==> src/rtl/ps2_host_receiver_pkg.sv <==
`default_nettype none
// ============================================================================
//  Module      : ps2_host_receiver_pkg
//  Description : Shared types and default constants for the PS/2 host
//                receive path: pin bundle, receive strobe record, receiver
//                FSM encoding and default timeout/inhibit tick counts.
//  Revision    : 1.0 - initial release
// ============================================================================
package ps2_host_receiver_pkg;

   // ~120 us and ~100 us at a 3 us tick
   localparam int TIMEOUT_TICKS_DEFAULT = 40;
   localparam int INHIBIT_TICKS_DEFAULT = 34;

   // Width of the shared timeout/inhibit tick counter (holds values up to 255)
   localparam int CNT_W = 8;

   typedef struct packed {
      logic clk;
      logic data;
   } t_ps2_pins;

   typedef struct packed {
      logic       valid;
      logic [7:0] data;
      logic       parity_error;
      logic       protocol_error;
      logic       timeout;
   } t_ps2_rx_data;

   typedef enum logic [2:0] {
      ST_IDLE    = 3'd0,
      ST_DATA    = 3'd1,
      ST_PARITY  = 3'd2,
      ST_STOP    = 3'd3,
      ST_INHIBIT = 3'd4
   } t_ps2_rx_fsm;

endpackage
`default_nettype wire

==> src/rtl/ps2_host_receiver_clock_sampler.sv <==
`default_nettype none
// ============================================================================
//  Module      : ps2_clock_sampler
//  Description : Two-flop synchroniser on the PS/2 pins, programmable tick
//                divider and tick-rate glitch filter on the PS/2 clock.
//  Ports       : clk, clk__enable, reset (async, active high)
//                divider_i      - clk cycles per tick minus 1; 0 = no ticks
//                pins_i         - raw PS/2 clock/data pins
//                tick_o         - one-cycle tick strobe
//                falling_edge_o - filtered clock went 1->0 on this tick
//                sampled_data_o - synchronised data pin
//  Revision    : 1.0 - initial release
// ============================================================================
module ps2_clock_sampler
   import ps2_host_receiver_pkg::*;
(
   input  logic        clk,
   input  logic        clk__enable,
   input  logic        reset,
   input  logic [15:0] divider_i,
   input  t_ps2_pins   pins_i,
   output logic        tick_o,
   output logic        falling_edge_o,
   output logic        sampled_data_o
);

   t_ps2_pins   meta_q;
   t_ps2_pins   sync_q;
   logic [15:0] tick_cnt_q, tick_cnt_d;
   logic        clk_smp_q;     // previous tick's clock sample
   logic        filt_clk_q, filt_clk_d;

   // >= rather than == so a divider lowered below the running count
   // produces a tick immediately instead of wrapping through 65536.
   assign tick_o = clk__enable && (divider_i != 16'd0) && (tick_cnt_q >= divider_i);

   always_comb begin
      tick_cnt_d = tick_cnt_q + 16'd1;
      if (divider_i == 16'd0 || tick_o) begin
         tick_cnt_d = 16'd0;
      end
      // Filtered clock follows the pin only once two successive tick
      // samples agree, so a single-tick glitch is rejected.
      filt_clk_d = filt_clk_q;
      if (tick_o && (sync_q.clk == clk_smp_q)) begin
         filt_clk_d = sync_q.clk;
      end
   end

   assign falling_edge_o = filt_clk_q & ~filt_clk_d;
   assign sampled_data_o = sync_q.data;

   always_ff @(posedge clk or posedge reset) begin
      if (reset) begin
         meta_q     <= '1;
         sync_q     <= '1;
         tick_cnt_q <= 16'd0;
         clk_smp_q  <= 1'b1;
         filt_clk_q <= 1'b1;
      end else if (clk__enable) begin
         meta_q     <= pins_i;
         sync_q     <= meta_q;
         tick_cnt_q <= tick_cnt_d;
         filt_clk_q <= filt_clk_d;
         if (tick_o) begin
            clk_smp_q <= sync_q.clk;
         end
      end
   end

endmodule
`default_nettype wire

==> src/rtl/ps2_host_receiver.sv <==
`default_nettype none
// ============================================================================
//  Module      : ps2_host_receiver
//  Description : PS/2 host receive front end. Deserialises 11-bit device
//                frames, checks start/stop/odd parity, aborts stalled frames
//                and emits one-cycle receive strobes. After any error the
//                PS/2 clock is held low to make the device resend.
//  Ports       : clk, clk__enable, reset (async, active high), divider
//                ps2_in__clk/ps2_in__data   - raw PS/2 pins
//                ps2_out__clk/ps2_out__data - 1 = release, 0 = pull low
//                ps2_rx_data__*             - receive strobe and payload
//  Revision    : 1.0 - initial release
// ============================================================================
module ps2_host_receiver
   import ps2_host_receiver_pkg::*;
#(
   parameter int TIMEOUT_TICKS = TIMEOUT_TICKS_DEFAULT,
   parameter int INHIBIT_TICKS = INHIBIT_TICKS_DEFAULT
) (
   input  logic        clk,
   input  logic        clk__enable,
   input  logic        reset,
   input  logic [15:0] divider,
   input  logic        ps2_in__clk,
   input  logic        ps2_in__data,
   output logic        ps2_out__clk,
   output logic        ps2_out__data,
   output logic        ps2_rx_data__valid,
   output logic [7:0]  ps2_rx_data__data,
   output logic        ps2_rx_data__parity_error,
   output logic        ps2_rx_data__protocol_error,
   output logic        ps2_rx_data__timeout
);

   logic w_tick;
   logic w_fall;
   logic w_data;

   ps2_clock_sampler u_sampler (
      .clk            (clk),
      .clk__enable    (clk__enable),
      .reset          (reset),
      .divider_i      (divider),
      .pins_i         ('{clk: ps2_in__clk, data: ps2_in__data}),
      .tick_o         (w_tick),
      .falling_edge_o (w_fall),
      .sampled_data_o (w_data)
   );

   t_ps2_rx_fsm  state_q, state_d;
   logic [7:0]   shift_q, shift_d;
   logic [2:0]   bit_cnt_q, bit_cnt_d;
   logic         perr_q, perr_d;
   logic [CNT_W-1:0] cnt_q, cnt_d;   // ticks since last edge / ticks inhibited
   t_ps2_rx_data rx_q, rx_d;

   always_comb begin
      state_d   = state_q;
      shift_d   = shift_q;
      bit_cnt_d = bit_cnt_q;
      perr_d    = perr_q;
      cnt_d     = cnt_q;
      rx_d      = '0;

      if (divider == 16'd0) begin
         state_d   = ST_IDLE;
         bit_cnt_d = 3'd0;
         cnt_d     = '0;
      end else if (w_tick) begin
         unique case (state_q)
            ST_IDLE: begin
               if (w_fall) begin
                  cnt_d = '0;
                  if (!w_data) begin
                     state_d   = ST_DATA;
                     shift_d   = 8'd0;
                     bit_cnt_d = 3'd0;
                  end else begin
                     rx_d.valid          = 1'b1;
                     rx_d.protocol_error = 1'b1;
                     state_d             = ST_INHIBIT;
                  end
               end
            end
            ST_DATA, ST_PARITY, ST_STOP: begin
               // Edge is tested first so it wins over a same-tick timeout.
               if (w_fall) begin
                  cnt_d = '0;
                  case (state_q)
                     ST_DATA: begin
                        shift_d   = {w_data, shift_q[7:1]};
                        bit_cnt_d = bit_cnt_q + 3'd1;
                        if (bit_cnt_q == 3'd7) begin
                           state_d = ST_PARITY;
                        end
                     end
                     ST_PARITY: begin
                        perr_d  = ~(^shift_q ^ w_data);
                        state_d = ST_STOP;
                     end
                     default: begin
                        rx_d.valid          = 1'b1;
                        rx_d.data           = shift_q;
                        rx_d.parity_error   = perr_q;
                        rx_d.protocol_error = ~w_data;
                        state_d = (perr_q || !w_data) ? ST_INHIBIT : ST_IDLE;
                     end
                  endcase
               end else if (cnt_q == CNT_W'(TIMEOUT_TICKS - 1)) begin
                  rx_d.valid   = 1'b1;
                  rx_d.data    = shift_q;
                  rx_d.timeout = 1'b1;
                  state_d      = ST_INHIBIT;
                  cnt_d        = '0;
               end else begin
                  cnt_d = cnt_q + CNT_W'(1);
               end
            end
            ST_INHIBIT: begin
               if (cnt_q == CNT_W'(INHIBIT_TICKS - 1)) begin
                  state_d = ST_IDLE;
                  cnt_d   = '0;
               end else begin
                  cnt_d = cnt_q + CNT_W'(1);
               end
            end
            default: begin
               state_d = ST_IDLE;
               cnt_d   = '0;
            end
         endcase
      end
   end

   always_ff @(posedge clk or posedge reset) begin
      if (reset) begin
         state_q   <= ST_IDLE;
         shift_q   <= 8'd0;
         bit_cnt_q <= 3'd0;
         perr_q    <= 1'b0;
         cnt_q     <= '0;
         rx_q      <= '0;
      end else if (clk__enable) begin
         state_q   <= state_d;
         shift_q   <= shift_d;
         bit_cnt_q <= bit_cnt_d;
         perr_q    <= perr_d;
         cnt_q     <= cnt_d;
         rx_q      <= rx_d;
      end
   end

   assign ps2_out__clk                = (state_q != ST_INHIBIT);
   assign ps2_out__data               = 1'b1;
   assign ps2_rx_data__valid          = rx_q.valid;
   assign ps2_rx_data__data           = rx_q.data;
   assign ps2_rx_data__parity_error   = rx_q.parity_error;
   assign ps2_rx_data__protocol_error = rx_q.protocol_error;
   assign ps2_rx_data__timeout        = rx_q.timeout;

endmodule
`default_nettype wire
==> config.mk <==
export PLATFORM = ihp-sg13g2
export DESIGN_NAME = ps2_host_receiver
export DESIGN_NICKNAME = d
export VERILOG_FILES = /design/src/rtl/ps2_host_receiver_pkg.sv /design/src/rtl/ps2_host_receiver_clock_sampler.sv /design/src/rtl/ps2_host_receiver.sv
export SDC_FILE = /design/constraint.sdc
export NUM_CORES = 1
export LEC_CHECK = 0
export BUFFER_PORTS_ARGS = -buffer_cell sg13g2_buf_4
export CORE_MARGIN = 20
export CORE_UTILIZATION = 35
export DETAILED_ROUTE_END_ITERATION = 10
export GPL_ROUTABILITY_DRIVEN = 0
export PLACE_DENSITY = 0.49
export SKIP_LAST_GASP = 1
export SLEW_MARGIN = 40
export SYNTH_ARGS = -nofsm -noshare
export SYNTH_HDL_FRONTEND = slang
export SYNTH_HIERARCHICAL = 1
export SYNTH_SLANG_ARGS = --single-unit
==> constraint.sdc <==
create_clock -name clk -period 3.2 [get_ports clk]
set_clock_uncertainty 0.1 [all_clocks]
set_input_delay 0.32 -clock clk [delete_from_list [all_inputs] [get_ports clk]]
set_output_delay 0.32 -clock clk [all_outputs]
set_load 0.1 [all_outputs]
==> ihp-sg13g2_excerpts/config.mk <==
# Some lines of ihp-sg13g2/config.mk
# The design's config.mk overrides what is set with ?=.
export DONT_USE_CELLS += \
sg13g2_lgcp_1 \
sg13g2_sighold \
sg13g2_slgcp_1 \
sg13g2_dfrbp_2
export IO_PLACER_V ?= Metal2
export IO_PLACER_H ?= Metal3
export CORE_MARGIN ?= 17.5
export PLACE_DENSITY ?= 0.65
export MIN_ROUTING_LAYER    ?= Metal2
export MAX_ROUTING_LAYER    ?= Metal5
==> ihp-sg13g2_excerpts/tech.lef <==
# Some lines of ihp-sg13g2/lef/sg13g2_tech.lef
LAYER Metal1
  TYPE ROUTING ;
  DIRECTION HORIZONTAL ;
  PITCH 0.42 ;
  WIDTH 0.16 ;
END Metal1
LAYER Metal2
  TYPE ROUTING ;
  DIRECTION VERTICAL ;
  PITCH 0.48 ;
  WIDTH 0.20 ;
END Metal2
LAYER Metal3
  TYPE ROUTING ;
  DIRECTION HORIZONTAL ;
  PITCH 0.42 ;
  WIDTH 0.20 ;
END Metal3
LAYER Metal4
  TYPE ROUTING ;
  DIRECTION VERTICAL ;
  PITCH 0.48 ;
  WIDTH 0.20 ;
END Metal4
LAYER Metal5
  TYPE ROUTING ;
  DIRECTION HORIZONTAL ;
  PITCH 0.42 ;
  WIDTH 0.20 ;
END Metal5
# Some lines of ihp-sg13g2/lef/sg13g2_stdcell.lef
SITE CoreSite
  CLASS CORE ;
  SIZE 0.48 BY 3.78 ;
END CoreSite
==> ihp-sg13g2_excerpts/setRC.tcl <==
# Some lines of ihp-sg13g2/setRC.tcl
# Resistance in kohm and capacitance in pF, per um of wire. Final timing uses extracted values instead.
set_layer_rc -layer Metal2 -resistance 2.53519E-03 -capacitance 1.69121E-04
set_layer_rc -layer Metal3 -resistance 1.54329E-03 -capacitance 1.82832E-04
set_layer_rc -layer Metal4 -resistance 6.31424E-04 -capacitance 1.66454E-04
set_layer_rc -layer Metal5 -resistance 6.84051E-04 -capacitance 8.57431E-05
set_wire_rc -signal -resistance 2.07259E-03 -capacitance 1.73072E-04
set_wire_rc -clock -resistance 2.48603E-03 -capacitance 1.44812E-04
==> ihp-sg13g2_excerpts/cells.lib <==
/* Excerpt of the cell library that the flow read, with its values unchanged. Cells: for some kinds
   of gate, the type with the most total area after synthesis (run 1). Some cells of the worst setup
   path after synthesis (run 1) are included. Some of that path's arcs have their delay table, in
   full. Where several tables fit an arc's edges, the slowest sets its delay; tables that set no
   delay on this path are left out. The other tables are samples, cut to their first index points.
   Other cells, attributes and tables are omitted. */
/* ihp-sg13g2/lib/sg13g2_stdcell_typ_1p20V_25C.lib */
library (sg13g2_stdcell_typ_1p20V_25C) {
  delay_model : table_lookup;
  capacitive_load_unit (1,pf);
  leakage_power_unit : "1pW";
  time_unit : "1ns";
  voltage_unit : "1V";
  input_threshold_pct_fall : 50;
  input_threshold_pct_rise : 50;
  nom_temperature : 25;
  nom_voltage : 1.2;
  output_threshold_pct_fall : 50;
  output_threshold_pct_rise : 50;
  slew_lower_threshold_pct_fall : 20;
  slew_lower_threshold_pct_rise : 20;
  slew_upper_threshold_pct_fall : 80;
  slew_upper_threshold_pct_rise : 80;
  operating_conditions (sg13g2_stdcell_typ_1p20V_25C) {
    process : 1;
    temperature : 25;
    voltage : 1.2;
  }
  power_lut_template (POWER_7x7ds1) {
    variable_1 : input_transition_time;
    variable_2 : total_output_net_capacitance;
  }
  lu_table_template (TIMING_DELAY_7x7ds1) {
    variable_1 : input_net_transition;
    variable_2 : total_output_net_capacitance;
  }
  power_lut_template (passive_POWER_7x1ds1) {
    variable_1 : input_transition_time;
  }
  cell (sg13g2_a21o_1) {
    area : 12.7008;
    cell_leakage_power : 158.296;
    pin (X) {
      direction : "output";
      function : "((A1*A2)+B1)";
      max_capacitance : 0.3;
    }
    pin (A1) {
      direction : "input";
      capacitance : 0.00271758;
      rise_capacitance : 0.00270998;
      fall_capacitance : 0.00272519;
    }
    pin (A2) {
      direction : "input";
      capacitance : 0.00280734;
      rise_capacitance : 0.00285139;
      fall_capacitance : 0.00276328;
    }
    pin (B1) {
      direction : "input";
      capacitance : 0.00263163;
      rise_capacitance : 0.00269596;
      fall_capacitance : 0.00256731;
    }
  }
  cell (sg13g2_a221oi_1) {
    area : 14.5152;
    pin (Y) {
      direction : "output";
      function : "!((A1*A2)+(B1*B2)+C1)";
      max_capacitance : 0.3;
      timing () {
        related_pin : "B1";
        timing_sense : negative_unate;
        timing_type : combinational;
        when : "(A1 * !A2 * B2 * !C1)";
        cell_rise (TIMING_DELAY_7x7ds1) {
          index_1 ("0.0186, 0.0966, 0.174, 0.3294, 0.6408, 1.263, 2.5074");
          index_2 ("0.001, 0.0234, 0.039, 0.0648, 0.108, 0.18, 0.3");
          values ( \
            "0.0954356, 0.296232, 0.433787, 0.660945, 1.04095, 1.67418, 2.72955", \
            "0.122105, 0.32595, 0.464102, 0.691878, 1.0722, 1.70558, 2.76193", \
            "0.141586, 0.351917, 0.490416, 0.718543, 1.0994, 1.73289, 2.78956", \
            "0.169938, 0.40228, 0.54362, 0.772564, 1.15366, 1.78748, 2.84372", \
            "0.207464, 0.48954, 0.64349, 0.881386, 1.26593, 1.90095, 2.95675", \
            "0.254606, 0.618826, 0.801697, 1.06937, 1.4767, 2.12261, 3.17955", \
            "0.323366, 0.80188, 1.03714, 1.36095, 1.83484, 2.5348, 3.6255" \
          );
        }
      }
    }
    pin (A1) {
      direction : "input";
      capacitance : 0.00296655;
      rise_capacitance : 0.00294125;
      fall_capacitance : 0.00299185;
    }
    pin (A2) {
      direction : "input";
      capacitance : 0.00300247;
      rise_capacitance : 0.00305076;
      fall_capacitance : 0.00295419;
    }
    pin (B1) {
      direction : "input";
      capacitance : 0.00292453;
      rise_capacitance : 0.00291621;
      fall_capacitance : 0.00293285;
    }
    pin (B2) {
      direction : "input";
      capacitance : 0.00302059;
      rise_capacitance : 0.00308525;
      fall_capacitance : 0.00295594;
    }
    pin (C1) {
      direction : "input";
      capacitance : 0.0028559;
      rise_capacitance : 0.00293337;
      fall_capacitance : 0.00277843;
    }
  }
  cell (sg13g2_dfrbpq_1) {
    area : 48.9888;
    cell_leakage_power : 510.516;
    pin (Q) {
      direction : "output";
      function : "IQ";
      max_capacitance : 0.3;
    }
    pin (CLK) {
      direction : "input";
      capacitance : 0.00276968;
      rise_capacitance : 0.00296935;
      fall_capacitance : 0.00253673;
      internal_power () {
        rise_power (passive_POWER_7x1ds1) {
          index_1 ("0.0186, 0.0966");
          values ( \
            "0.0110468, 0.0106605" \
          );
        }
      }
    }
    pin (D) {
      direction : "input";
      capacitance : 0.00141962;
      rise_capacitance : 0.00140953;
      fall_capacitance : 0.00142972;
    }
    pin (RESET_B) {
      direction : "input";
      capacitance : 0.00508666;
      rise_capacitance : 0.00509659;
      fall_capacitance : 0.00507838;
    }
    ff (IQ,IQN) {
      clear : "RESET_B'";
      clocked_on : "CLK";
      next_state : "D";
    }
  }
  cell (sg13g2_nand2_1) {
    area : 7.2576;
    cell_leakage_power : 81.2456;
    pin (Y) {
      direction : "output";
      function : "!(A*B)";
      max_capacitance : 0.3;
    }
    pin (A) {
      direction : "input";
      capacitance : 0.00288593;
      rise_capacitance : 0.00292764;
      fall_capacitance : 0.00284422;
    }
    pin (B) {
      direction : "input";
      capacitance : 0.00297812;
      rise_capacitance : 0.00309603;
      fall_capacitance : 0.0028602;
    }
  }
  cell (sg13g2_nor2_1) {
    area : 7.2576;
    pin (Y) {
      direction : "output";
      function : "!(A+B)";
      max_capacitance : 0.3;
      timing () {
        related_pin : "B";
        timing_sense : negative_unate;
        timing_type : combinational;
        cell_fall (TIMING_DELAY_7x7ds1) {
          index_1 ("0.0186, 0.0966, 0.174, 0.3294, 0.6408, 1.263, 2.5074");
          index_2 ("0.001, 0.0234, 0.039, 0.0648, 0.108, 0.18, 0.3");
          values ( \
            "0.0219387, 0.0737406, 0.108211, 0.165142, 0.260506, 0.419373, 0.68405", \
            "0.0431965, 0.119781, 0.157191, 0.215366, 0.310773, 0.469518, 0.734276", \
            "0.0545436, 0.154157, 0.198188, 0.261703, 0.359724, 0.518755, 0.783124", \
            "0.0688692, 0.205559, 0.262306, 0.339533, 0.449556, 0.615191, 0.880689", \
            "0.0873237, 0.280785, 0.358076, 0.459941, 0.597672, 0.790102, 1.0737", \
            "0.10902, 0.384406, 0.495475, 0.63532, 0.822689, 1.06863, 1.40788", \
            "0.131103, 0.515321, 0.67762, 0.882984, 1.14255, 1.48329, 1.92656" \
          );
        }
      }
    }
    pin (A) {
      direction : "input";
      capacitance : 0.00304068;
      rise_capacitance : 0.00301218;
      fall_capacitance : 0.00306918;
    }
    pin (B) {
      direction : "input";
      capacitance : 0.00291906;
      rise_capacitance : 0.00299277;
      fall_capacitance : 0.00284534;
    }
  }
  cell (sg13g2_o21ai_1) {
    area : 9.072;
    cell_leakage_power : 126.64;
    pin (Y) {
      direction : "output";
      function : "!((A1+A2)*B1)";
      max_capacitance : 0.3;
      internal_power () {
        related_pin : "B1";
        rise_power (POWER_7x7ds1) {
          index_1 ("0.0186, 0.0966, 0.174");
          index_2 ("0.001, 0.0234, 0.039");
          values ( \
            "0.00172614, 0.00224959, 0.00224182", \
            "0.00156982, 0.00200902, 0.00204874", \
            "0.00172095, 0.00186158, 0.00200056" \
          );
        }
      }
    }
    pin (A1) {
      direction : "input";
      capacitance : 0.00337155;
      rise_capacitance : 0.00346418;
      fall_capacitance : 0.00327892;
    }
    pin (A2) {
      direction : "input";
      capacitance : 0.0033406;
      rise_capacitance : 0.00352754;
      fall_capacitance : 0.00315366;
    }
    pin (B1) {
      direction : "input";
      capacitance : 0.00320963;
      rise_capacitance : 0.00329962;
      fall_capacitance : 0.00311964;
    }
  }
  cell (sg13g2_xnor2_1) {
    area : 14.5152;
    cell_leakage_power : 194.767;
    pin (Y) {
      direction : "output";
      function : "!(A^B)";
      max_capacitance : 0.3;
    }
    pin (A) {
      direction : "input";
      capacitance : 0.00562179;
      rise_capacitance : 0.00565498;
      fall_capacitance : 0.0055886;
    }
    pin (B) {
      direction : "input";
      capacitance : 0.00508831;
      rise_capacitance : 0.00510961;
      fall_capacitance : 0.00506701;
    }
  }
}
Use of the excerpt's cells after synthesis (run 1) --
Instances and area:
- dfrbpq_1 | number 57, area 2792.4 µm²
- o21ai_1 | number 35, area 317.5 µm²
- nand2_1 | number 42, area 304.8 µm²
- a21o_1 | number 23, area 292.1 µm²
- xnor2_1 | number 14, area 203.2 µm²
- nor2_1 | number 26, area 188.7 µm²
- a221oi_1 | number 6, area 87.1 µm²
- other types (28) | number 203, area 2093.6 µm²
- total | number 406, area 6279.4 µm²

Cell delays on the worst setup path before layout (run 1) --
OpenSTA, ideal clock, no wires.
Launch: path kind input to register, arrival at the input port 0.3200 ns
Arc by arc:
- xor2_1 | timing arc A to X, transitions fall to fall, input transition 0.0000 ns, fanout 1, output load 0.0058 pF, arc delay 0.0940 ns
- nor4_2 | timing arc A to Y, transitions fall to rise, input transition 0.0640 ns, fanout 3, output load 0.0090 pF, arc delay 0.1738 ns
- nand2_1 | timing arc B to Y, transitions rise to fall, input transition 0.1394 ns, fanout 2, output load 0.0084 pF, arc delay 0.1052 ns
- a21oi_2 | timing arc B1 to Y, transitions fall to rise, input transition 0.0717 ns, fanout 2, output load 0.0062 pF, arc delay 0.0740 ns
- a221oi_1 | timing arc B2 to Y, transitions rise to fall, input transition 0.0599 ns, fanout 4, output load 0.0147 pF, arc delay 0.1263 ns
- nor4_1 | timing arc B to Y, transitions fall to rise, input transition 0.1374 ns, fanout 8, output load 0.0235 pF, arc delay 0.4159 ns
- nor2_1 | timing arc B to Y, transitions rise to fall, input transition 0.4435 ns, fanout 3, output load 0.0085 pF, arc delay 0.1284 ns
- mux2_2 | timing arc A0 to X, transitions fall to fall, input transition 0.1020 ns, fanout 7, output load 0.0203 pF, arc delay 0.1899 ns
- a221oi_1 | timing arc B1 to Y, transitions fall to rise, input transition 0.0631 ns, fanout 5, output load 0.0147 pF, arc delay 0.2345 ns
- and4_1 | timing arc D to X, transitions rise to rise, input transition 0.2511 ns, fanout 2, output load 0.0054 pF, arc delay 0.2207 ns
- a21o_1 | timing arc A1 to X, transitions rise to rise, input transition 0.0504 ns, fanout 1, output load 0.0014 pF, arc delay 0.0967 ns
End of the path: data arrival time 2.1793 ns, data required time 2.9833 ns, slack 0.8040 ns

==> impl_metrics.env, run 1 <==
export IMPL_synthToLayoutAreaGrowth_pct=14.4
export IMPL_fin_setup_tns_ns=0
export IMPL_synth_cell_types=35
export IMPL_clk_pin_slew_ns=0.03
export IMPL_die_area_um2=30300
export IMPL_path_cells="xor2_1 > nor4_2 > nand2_1 > a21oi_2 > a221oi_1 > nor4_1 > buf_1 > nand2b_1 > nor3_1 > a221oi_1 > a221oi_1 > a21o_1"
export IMPL_clock_latency_ns=0.33
export IMPL_ctsHoldBuffers=0
export IMPL_ys_ff_latch=57
export IMPL_netlist_area_um2=6280
export IMPL_min_period_over_period_pct=80.8
export IMPL_status="finished with violations"
export IMPL_clockBufferDepth=2
export IMPL_r2r_start="u_sampler/tick_cnt_q[14]"
export IMPL_wl_metal4_um=129
export IMPL_critPathRequiredTime_ns=3.31
export IMPL_violations="max-fanout violations"
export IMPL_die_x_um=174
export IMPL_core_area_um2=17100
export IMPL_sw_frac_of_total_pct=19.0
export IMPL_max_slew_worst_pin_slew_ns=0.559
export IMPL_r2r_cells=12
export IMPL_drv_cap=0
export IMPL_syn_num_nets=427
export IMPL_hold_start="ps2_in__clk"
export IMPL_wirelength_metal2_um=6400
export IMPL_post_route_cells_drive_above_1_share_pct=13.3
export IMPL_track_usage_pct=5.84
export IMPL_routed_wl_um=12300
export IMPL_wl_metal3_um=5730
export IMPL_cpMostUsedCell="a221oi_1"
export IMPL_clock_sinks=57
export IMPL_grt_pass1_wl_um=20300
export IMPL_power_frac_seq_pct=57.9
export IMPL_grt_setup_unrepaired="no"
export IMPL_seq_area_frac_synth_pct=44.5
export IMPL_slowest_stage="nor4_1"
export IMPL_hold_viol_final=0
export IMPL_cts_buffers_inserted=17
export IMPL_num_tap_cells=0
export IMPL_power_switching_w=0.000345
export IMPL_fanout_violations=1
export IMPL_cts_setup_buffers=0
export IMPL_firstDrtPassIters=4
export IMPL_hold_depth=2
export IMPL_ys_warn_count=4
export IMPL_crit_end="state_q[2]"
export IMPL_ctsResizeCount=0
export IMPL_powerDensity_nw_per_um2=253
export IMPL_crit_arrival_ns=2.70
export IMPL_irDropWorstVdd_mv=2.39
export IMPL_portBuffers=33
export IMPL_start_util_pct=36.6
export IMPL_antenna_found_initial=0
export IMPL_cp_buffers_inverters=1
export IMPL_drt_initial_drc_count=135
export IMPL_synth_area_leaders="dfrbpq_1 44%, o21ai_1 5.1%, nand2_1 4.9%"
export IMPL_worstPathMaxFanout=6
export IMPL_synth_main_ff_cell="dfrbpq_1"
export IMPL_hp_class="in2reg"
export IMPL_endpoint_kind="flip-flop"
export IMPL_fillers=1075
export IMPL_nNetsFinal=490
export IMPL_drv_slew=0
export IMPL_hpwl_um=9620
export IMPL_cp_depth=12
export IMPL_ios=35
export IMPL_std_cell_rows=34
export IMPL_period_minus_slack_ns=2.59
export IMPL_cpPeakStageDelay_ns=0.33
export IMPL_holdWs_ns=0.0400
export IMPL_ant_nets=0
export IMPL_rrSetupSlack_ns=0.61
export IMPL_synthCells=406
export IMPL_cts_max_level=4
export IMPL_cts_tree="done"
export IMPL_slew_headroom_pct=77.7
export IMPL_worstReg2RegEnd="state_q[2]"
export IMPL_p_leak_nw=653
export IMPL_synth_area_leader_cell="dfrbpq_1"
export IMPL_combPwrFrac_pct=9.1
export IMPL_drcViolationCount=0
export IMPL_pwr_share_clk_pct=33.0
export IMPL_cpLargestDelayFamily="simple AND/OR/NAND/NOR gates"
export IMPL_crit_start="u_sampler/tick_cnt_q[14]"
export IMPL_power_internal_w=0.00147
export IMPL_setup_viol=0
export IMPL_worstSetupStartpointType="flip-flop"
export IMPL_grt_ovfl_total=0
export IMPL_fp_dieH_um=174
export IMPL_avgSynthCellArea_um2=15.5
export IMPL_num_vias=3021
export IMPL_path_class="reg2reg"
export IMPL_cts_root_buf="buf_4"
export IMPL_avgRoutedWirePerCell_um=25.9
export IMPL_synth_top_area_share_pct=44.5
export IMPL_grt_start_max_net_pins=17
export IMPL_num_antenna_cells=0
export IMPL_fmax_mhz=387
export IMPL_viasPerCell=6.37
export IMPL_grt_pass1_vias=3189
kinds of logic after synthesis:
kind of cell	Yosys count	synth area share (%)
and+or+nand+nor	183	26.7
muxes	6	1.76
DFF	57	44.5
other	1	0.116
buffers and inverters	38	4.97
AOI/OAI and AO/OA	95	16.0
xor gates and xnor gates	26	6.01
per-layer routing:
layer,share of wire (%),track usage [%],up-vias
Metal4,1.1,0,0
Metal1,-,-,1604
Metal2,52,13.7,1388
Metal3,47,10.0,29
Metal5,0,0,-
sequential cells by signal (all words and copies together) (netlist names), 2 cells and up:
register              cells
shift_q                   8
u_sampler/tick_cnt_q     16
bit_cnt_q                 3
ps2_rx_data__data         8
cnt_q                     8
u_sampler/meta_q          2
state_q                   3
worst min path at each step:
stage	end	slack, ns
after floorplan	bit_cnt_q[2]	0.16
after CTS	u_sampler/meta_q[1]	0.02
after global placement	u_sampler/sampled_data_o	0.18
after detailed placement	bit_cnt_q[2]	0.18
after global routing	u_sampler/meta_q[1]	0.01
final	u_sampler/meta_q[1]	0.04
cell type report:
type                       instances  area, µm²  area share, %
clock inverter                     7       38.1          0.530
clock buffer                      17        392           5.45
inverter                          25        136           1.89
timing repair buffer              57        653           9.09
multi-input combinational        310       3170           44.1
sequential                        57       2790           38.9
tie                                1       7.26          0.101
stage by stage:
step                utilization, %  std cells  setup WS, ns  instance area, µm²  total power (W)
floorplan                        -        406         0.804                6280          0.00117
global placement              39.4        450         0.593                6760          0.00123
detailed placement            39.4        450         0.502                6760          0.00123
CTS                           41.9        474         0.647                7190          0.00184
global route                  41.9        474         0.398                7190          0.00189
finish                        41.9        474         0.614                7190          0.00182
synthesized netlist by cell type, types with 3 or more instances:
cell type,count
a21oi_2,3
nand2_1,42
a22oi_1,6
and4_1,5
nand3_1,17
mux2_1,5
nor4_2,3
nor2_2,3
xnor2_1,14
and2_1,3
a21o_1,23
nand2b_1,15
dfrbpq_1,57
nor4_1,13
a21oi_1,22
xor2_1,12
o21ai_1,35
a221oi_1,6
buf_1,7
nor3_1,15
nor2_1,26
nor2b_1,21
nand4_1,13
inv_1,25
power by group through the flow:
stage                     Clock [W]  Combinational [W]  Sequential [W]
after floorplan                   0           0.000123         0.00105
after global placement            0           0.000164         0.00106
after detailed placement          0           0.000167         0.00106
after CTS                  0.000616           0.000167         0.00105
after global routing       0.000647           0.000186         0.00106
final                      0.000601           0.000166         0.00105
cells in the final DEF, fill, tap and decap left out, drive strengths merged, types with 12 or more instances in the layout:
cell type	count
buf	74
dfrbpq	57
nand2	42
o21ai	35
inv	32
nor2	29
a21oi	25
a21o	23
nor2b	22
nand3	17
nand2b	16
nor4	16
nor3	15
xnor2	14
nand4	13
xor2	12
Power figures use the tool's default switching activity.
==> run 2: changes to the inputs <==
clock period = 2.5 ns   (was 3.2 ns; I/O delays follow)
==> impl_metrics.env, run 2 (same netlist as run 1, synthesis figures left out) <==
export IMPL_cts_buffers_inserted=17
export IMPL_max_slew_worst_pin_slew_ns=0.521
export IMPL_powerDensity_nw_per_um2=319
export IMPL_track_usage_pct=5.70
export IMPL_fin_setup_tns_ns=0
export IMPL_synthToLayoutAreaGrowth_pct=16.6
export IMPL_grt_pass1_vias=3259
export IMPL_final_cell_mix="57 x dfrbpq_1, 42 x nand2_1, 35 x o21ai_1, 35 x buf_4, 32 x inv_1"
export IMPL_worstPathMaxFanout=8
export IMPL_num_vias=3095
export IMPL_endpoint_kind="flip-flop"
export IMPL_wirelength_metal2_um=6010
export IMPL_fmax_mhz=438
export IMPL_clk_pin_slew_ns=0.03
export IMPL_drcViolationCount=0
export IMPL_irDropWorstVdd_mv=3.45
export IMPL_rrSetupSlack_ns=0.22
export IMPL_fp_dieH_um=174
export IMPL_die_area_um2=30300
export IMPL_portBuffers=33
export IMPL_cts_max_level=4
export IMPL_num_antenna_cells=0
export IMPL_crit_start="u_sampler/tick_cnt_q[10]"
export IMPL_critPathRequiredTime_ns=2.61
export IMPL_drv_slew=0
export IMPL_core_area_um2=17100
export IMPL_worstSetupStartpointType="flip-flop"
export IMPL_final_common_cell="dfrbpq_1"
export IMPL_wl_metal4_um=210
export IMPL_r2r_cells=13
export IMPL_status="finished with violations"
export IMPL_cpLargestDelayFamily="simple AND/OR/NAND/NOR gates"
export IMPL_clock_sinks=57
export IMPL_crit_arrival_ns=2.39
export IMPL_antenna_found_initial=0
export IMPL_clockBufferDepth=2
export IMPL_grt_ovfl_total=0
export IMPL_setup_viol=0
export IMPL_holdWs_ns=0.113
export IMPL_clock_latency_ns=0.32
export IMPL_avgRoutedWirePerCell_um=24.9
export IMPL_start_util_pct=36.6
export IMPL_wl_metal3_um=5920
export IMPL_fanout_violations=1
export IMPL_viasPerCell=6.36
export IMPL_grt_start_max_net_pins=17
export IMPL_hp_class="in2async"
export IMPL_cts_tree="done"
export IMPL_top_register="u_sampler/tick_cnt_q"
export IMPL_path_class="reg2reg"
export IMPL_min_period_over_period_pct=91.3
export IMPL_routed_wl_um=12100
export IMPL_fillers=1073
export IMPL_hold_viol_final=0
export IMPL_firstDrtPassIters=4
export IMPL_drv_cap=0
export IMPL_worstReg2RegEnd="cnt_q[3]"
export IMPL_post_route_cells_drive_above_1_share_pct=13.6
export IMPL_path_cells="xor2_1 > nor3_1 > nand4_1 > a21oi_2 > a221oi_1 > nor4_1 > buf_2 > nor2_1 > a21oi_1 > buf_1 > a21oi_1 > nor4_1 > mux2_1"
export IMPL_num_tap_cells=0
export IMPL_r2r_start="u_sampler/tick_cnt_q[10]"
export IMPL_cts_root_buf="buf_4"
export IMPL_slew_headroom_pct=79.2
export IMPL_cp_buffers_inverters=2
export IMPL_die_x_um=174
export IMPL_cp_depth=13
export IMPL_ant_nets=0
export IMPL_ios=35
export IMPL_drt_initial_drc_count=150
export IMPL_cpPeakStageDelay_ns=0.23
export IMPL_largest_register_ffs=16
export IMPL_crit_end="cnt_q[3]"
export IMPL_hpwl_um=9500
export IMPL_p_leak_nw=648
export IMPL_nNetsFinal=503
export IMPL_grt_setup_unrepaired="no"
export IMPL_violations="max-fanout violations"
export IMPL_std_cell_rows=34
export IMPL_slowest_stage="dfrbpq_1"
export IMPL_grt_pass1_wl_um=20100
export IMPL_period_minus_slack_ns=2.28
[run 2: cell types whose count changed in the layout (fill, tap and decap cells not counted), sizes merged]
cell	before	now
dlygate4sd3	0	3
buf	74	84
[run 2: timing repair]
| item | 4_1_cts | 5_1_grt |
|---|---|---|
| gates resized for setup | 0 | 1 |
| hold buffers | 2 | 1 |
| setup buffers | 0 | 2 |
| endpoints found under the setup margin | 0 | 11 |
| endpoints found under the hold margin | 2 | 1 |
[run 2: worst reg2reg max path: cells and delay by family (launching register included)]
family	cells	stage delay (ns)
AO/OA/AOI/OAI	4	0.53
XOR/XNOR	1	0.13
buffers and inverters	2	0.32
flip-flops	1	0.23
multiplexers	1	0.13
AND/OR/NAND/NOR	5	0.74
[run 2: layout make-up]
type / instances / area, µm² / share of cell area (%)
tie cells: 1 / 7.26 / 0.0992
inverters: 25 / 136 / 1.86
repair buffers: 70 / 786 / 10.7
multi-input cells: 310 / 3170 / 43.3
clock inverters: 7 / 38.1 / 0.521
flip-flops and latches: 57 / 2790 / 38.2
clock buffers: 17 / 392 / 5.35
[run 2: metrics by stage]
step / instance area, µm² / power, W / setup slack (ns) / utilization (%) / cells
after detailed placement: 6820 / 0.00157 / 0.0917 / 39.7 / 458
after CTS: 7280 / 0.00235 / 0.156 / 42.4 / 484
after global routing: 7320 / 0.00243 / 0.0129 / 42.7 / 487
after floorplan: 6280 / 0.00150 / 0.174 / - / 406
after global placement: 6820 / 0.00157 / 0.200 / 39.7 / 458
final: 7320 / 0.00233 / 0.218 / 42.7 / 487
[run 2: how the worst min path moves through the flow]
stage | slack [ns] | cells past startpoint | end
2_1_floorplan | 0.16 | 1 | bit_cnt_q[2]
3_3_place_gp | 0.18 | 2 | u_sampler/sampled_data_o
3_5_place_dp | 0.18 | 2 | u_sampler/meta_q[0]
4_1_cts | 0.004 | 2 | u_sampler/tick_cnt_q[0]
5_1_grt | 0.11 | 2 | u_sampler/tick_cnt_q[2]
6_report | 0.11 | 2 | u_sampler/tick_cnt_q[2]
[run 2: power breakdown]
group / internal (W) / switching, W
Clock: 0.000489 / 0.000277
Combinational: 0.000101 / 0.000115
Sequential: 0.00130 / 0.0000496
Total: 0.00189 / 0.000441
[run 2: layer usage]
metal   up-vias  global-route usage [%]  part of all wire [%]
Metal1     1625                       -                     -
Metal4        0                       0                   1.7
Metal3       43                    9.94                    49
Metal5        -                       0                     0
Metal2     1427                    13.2                    49
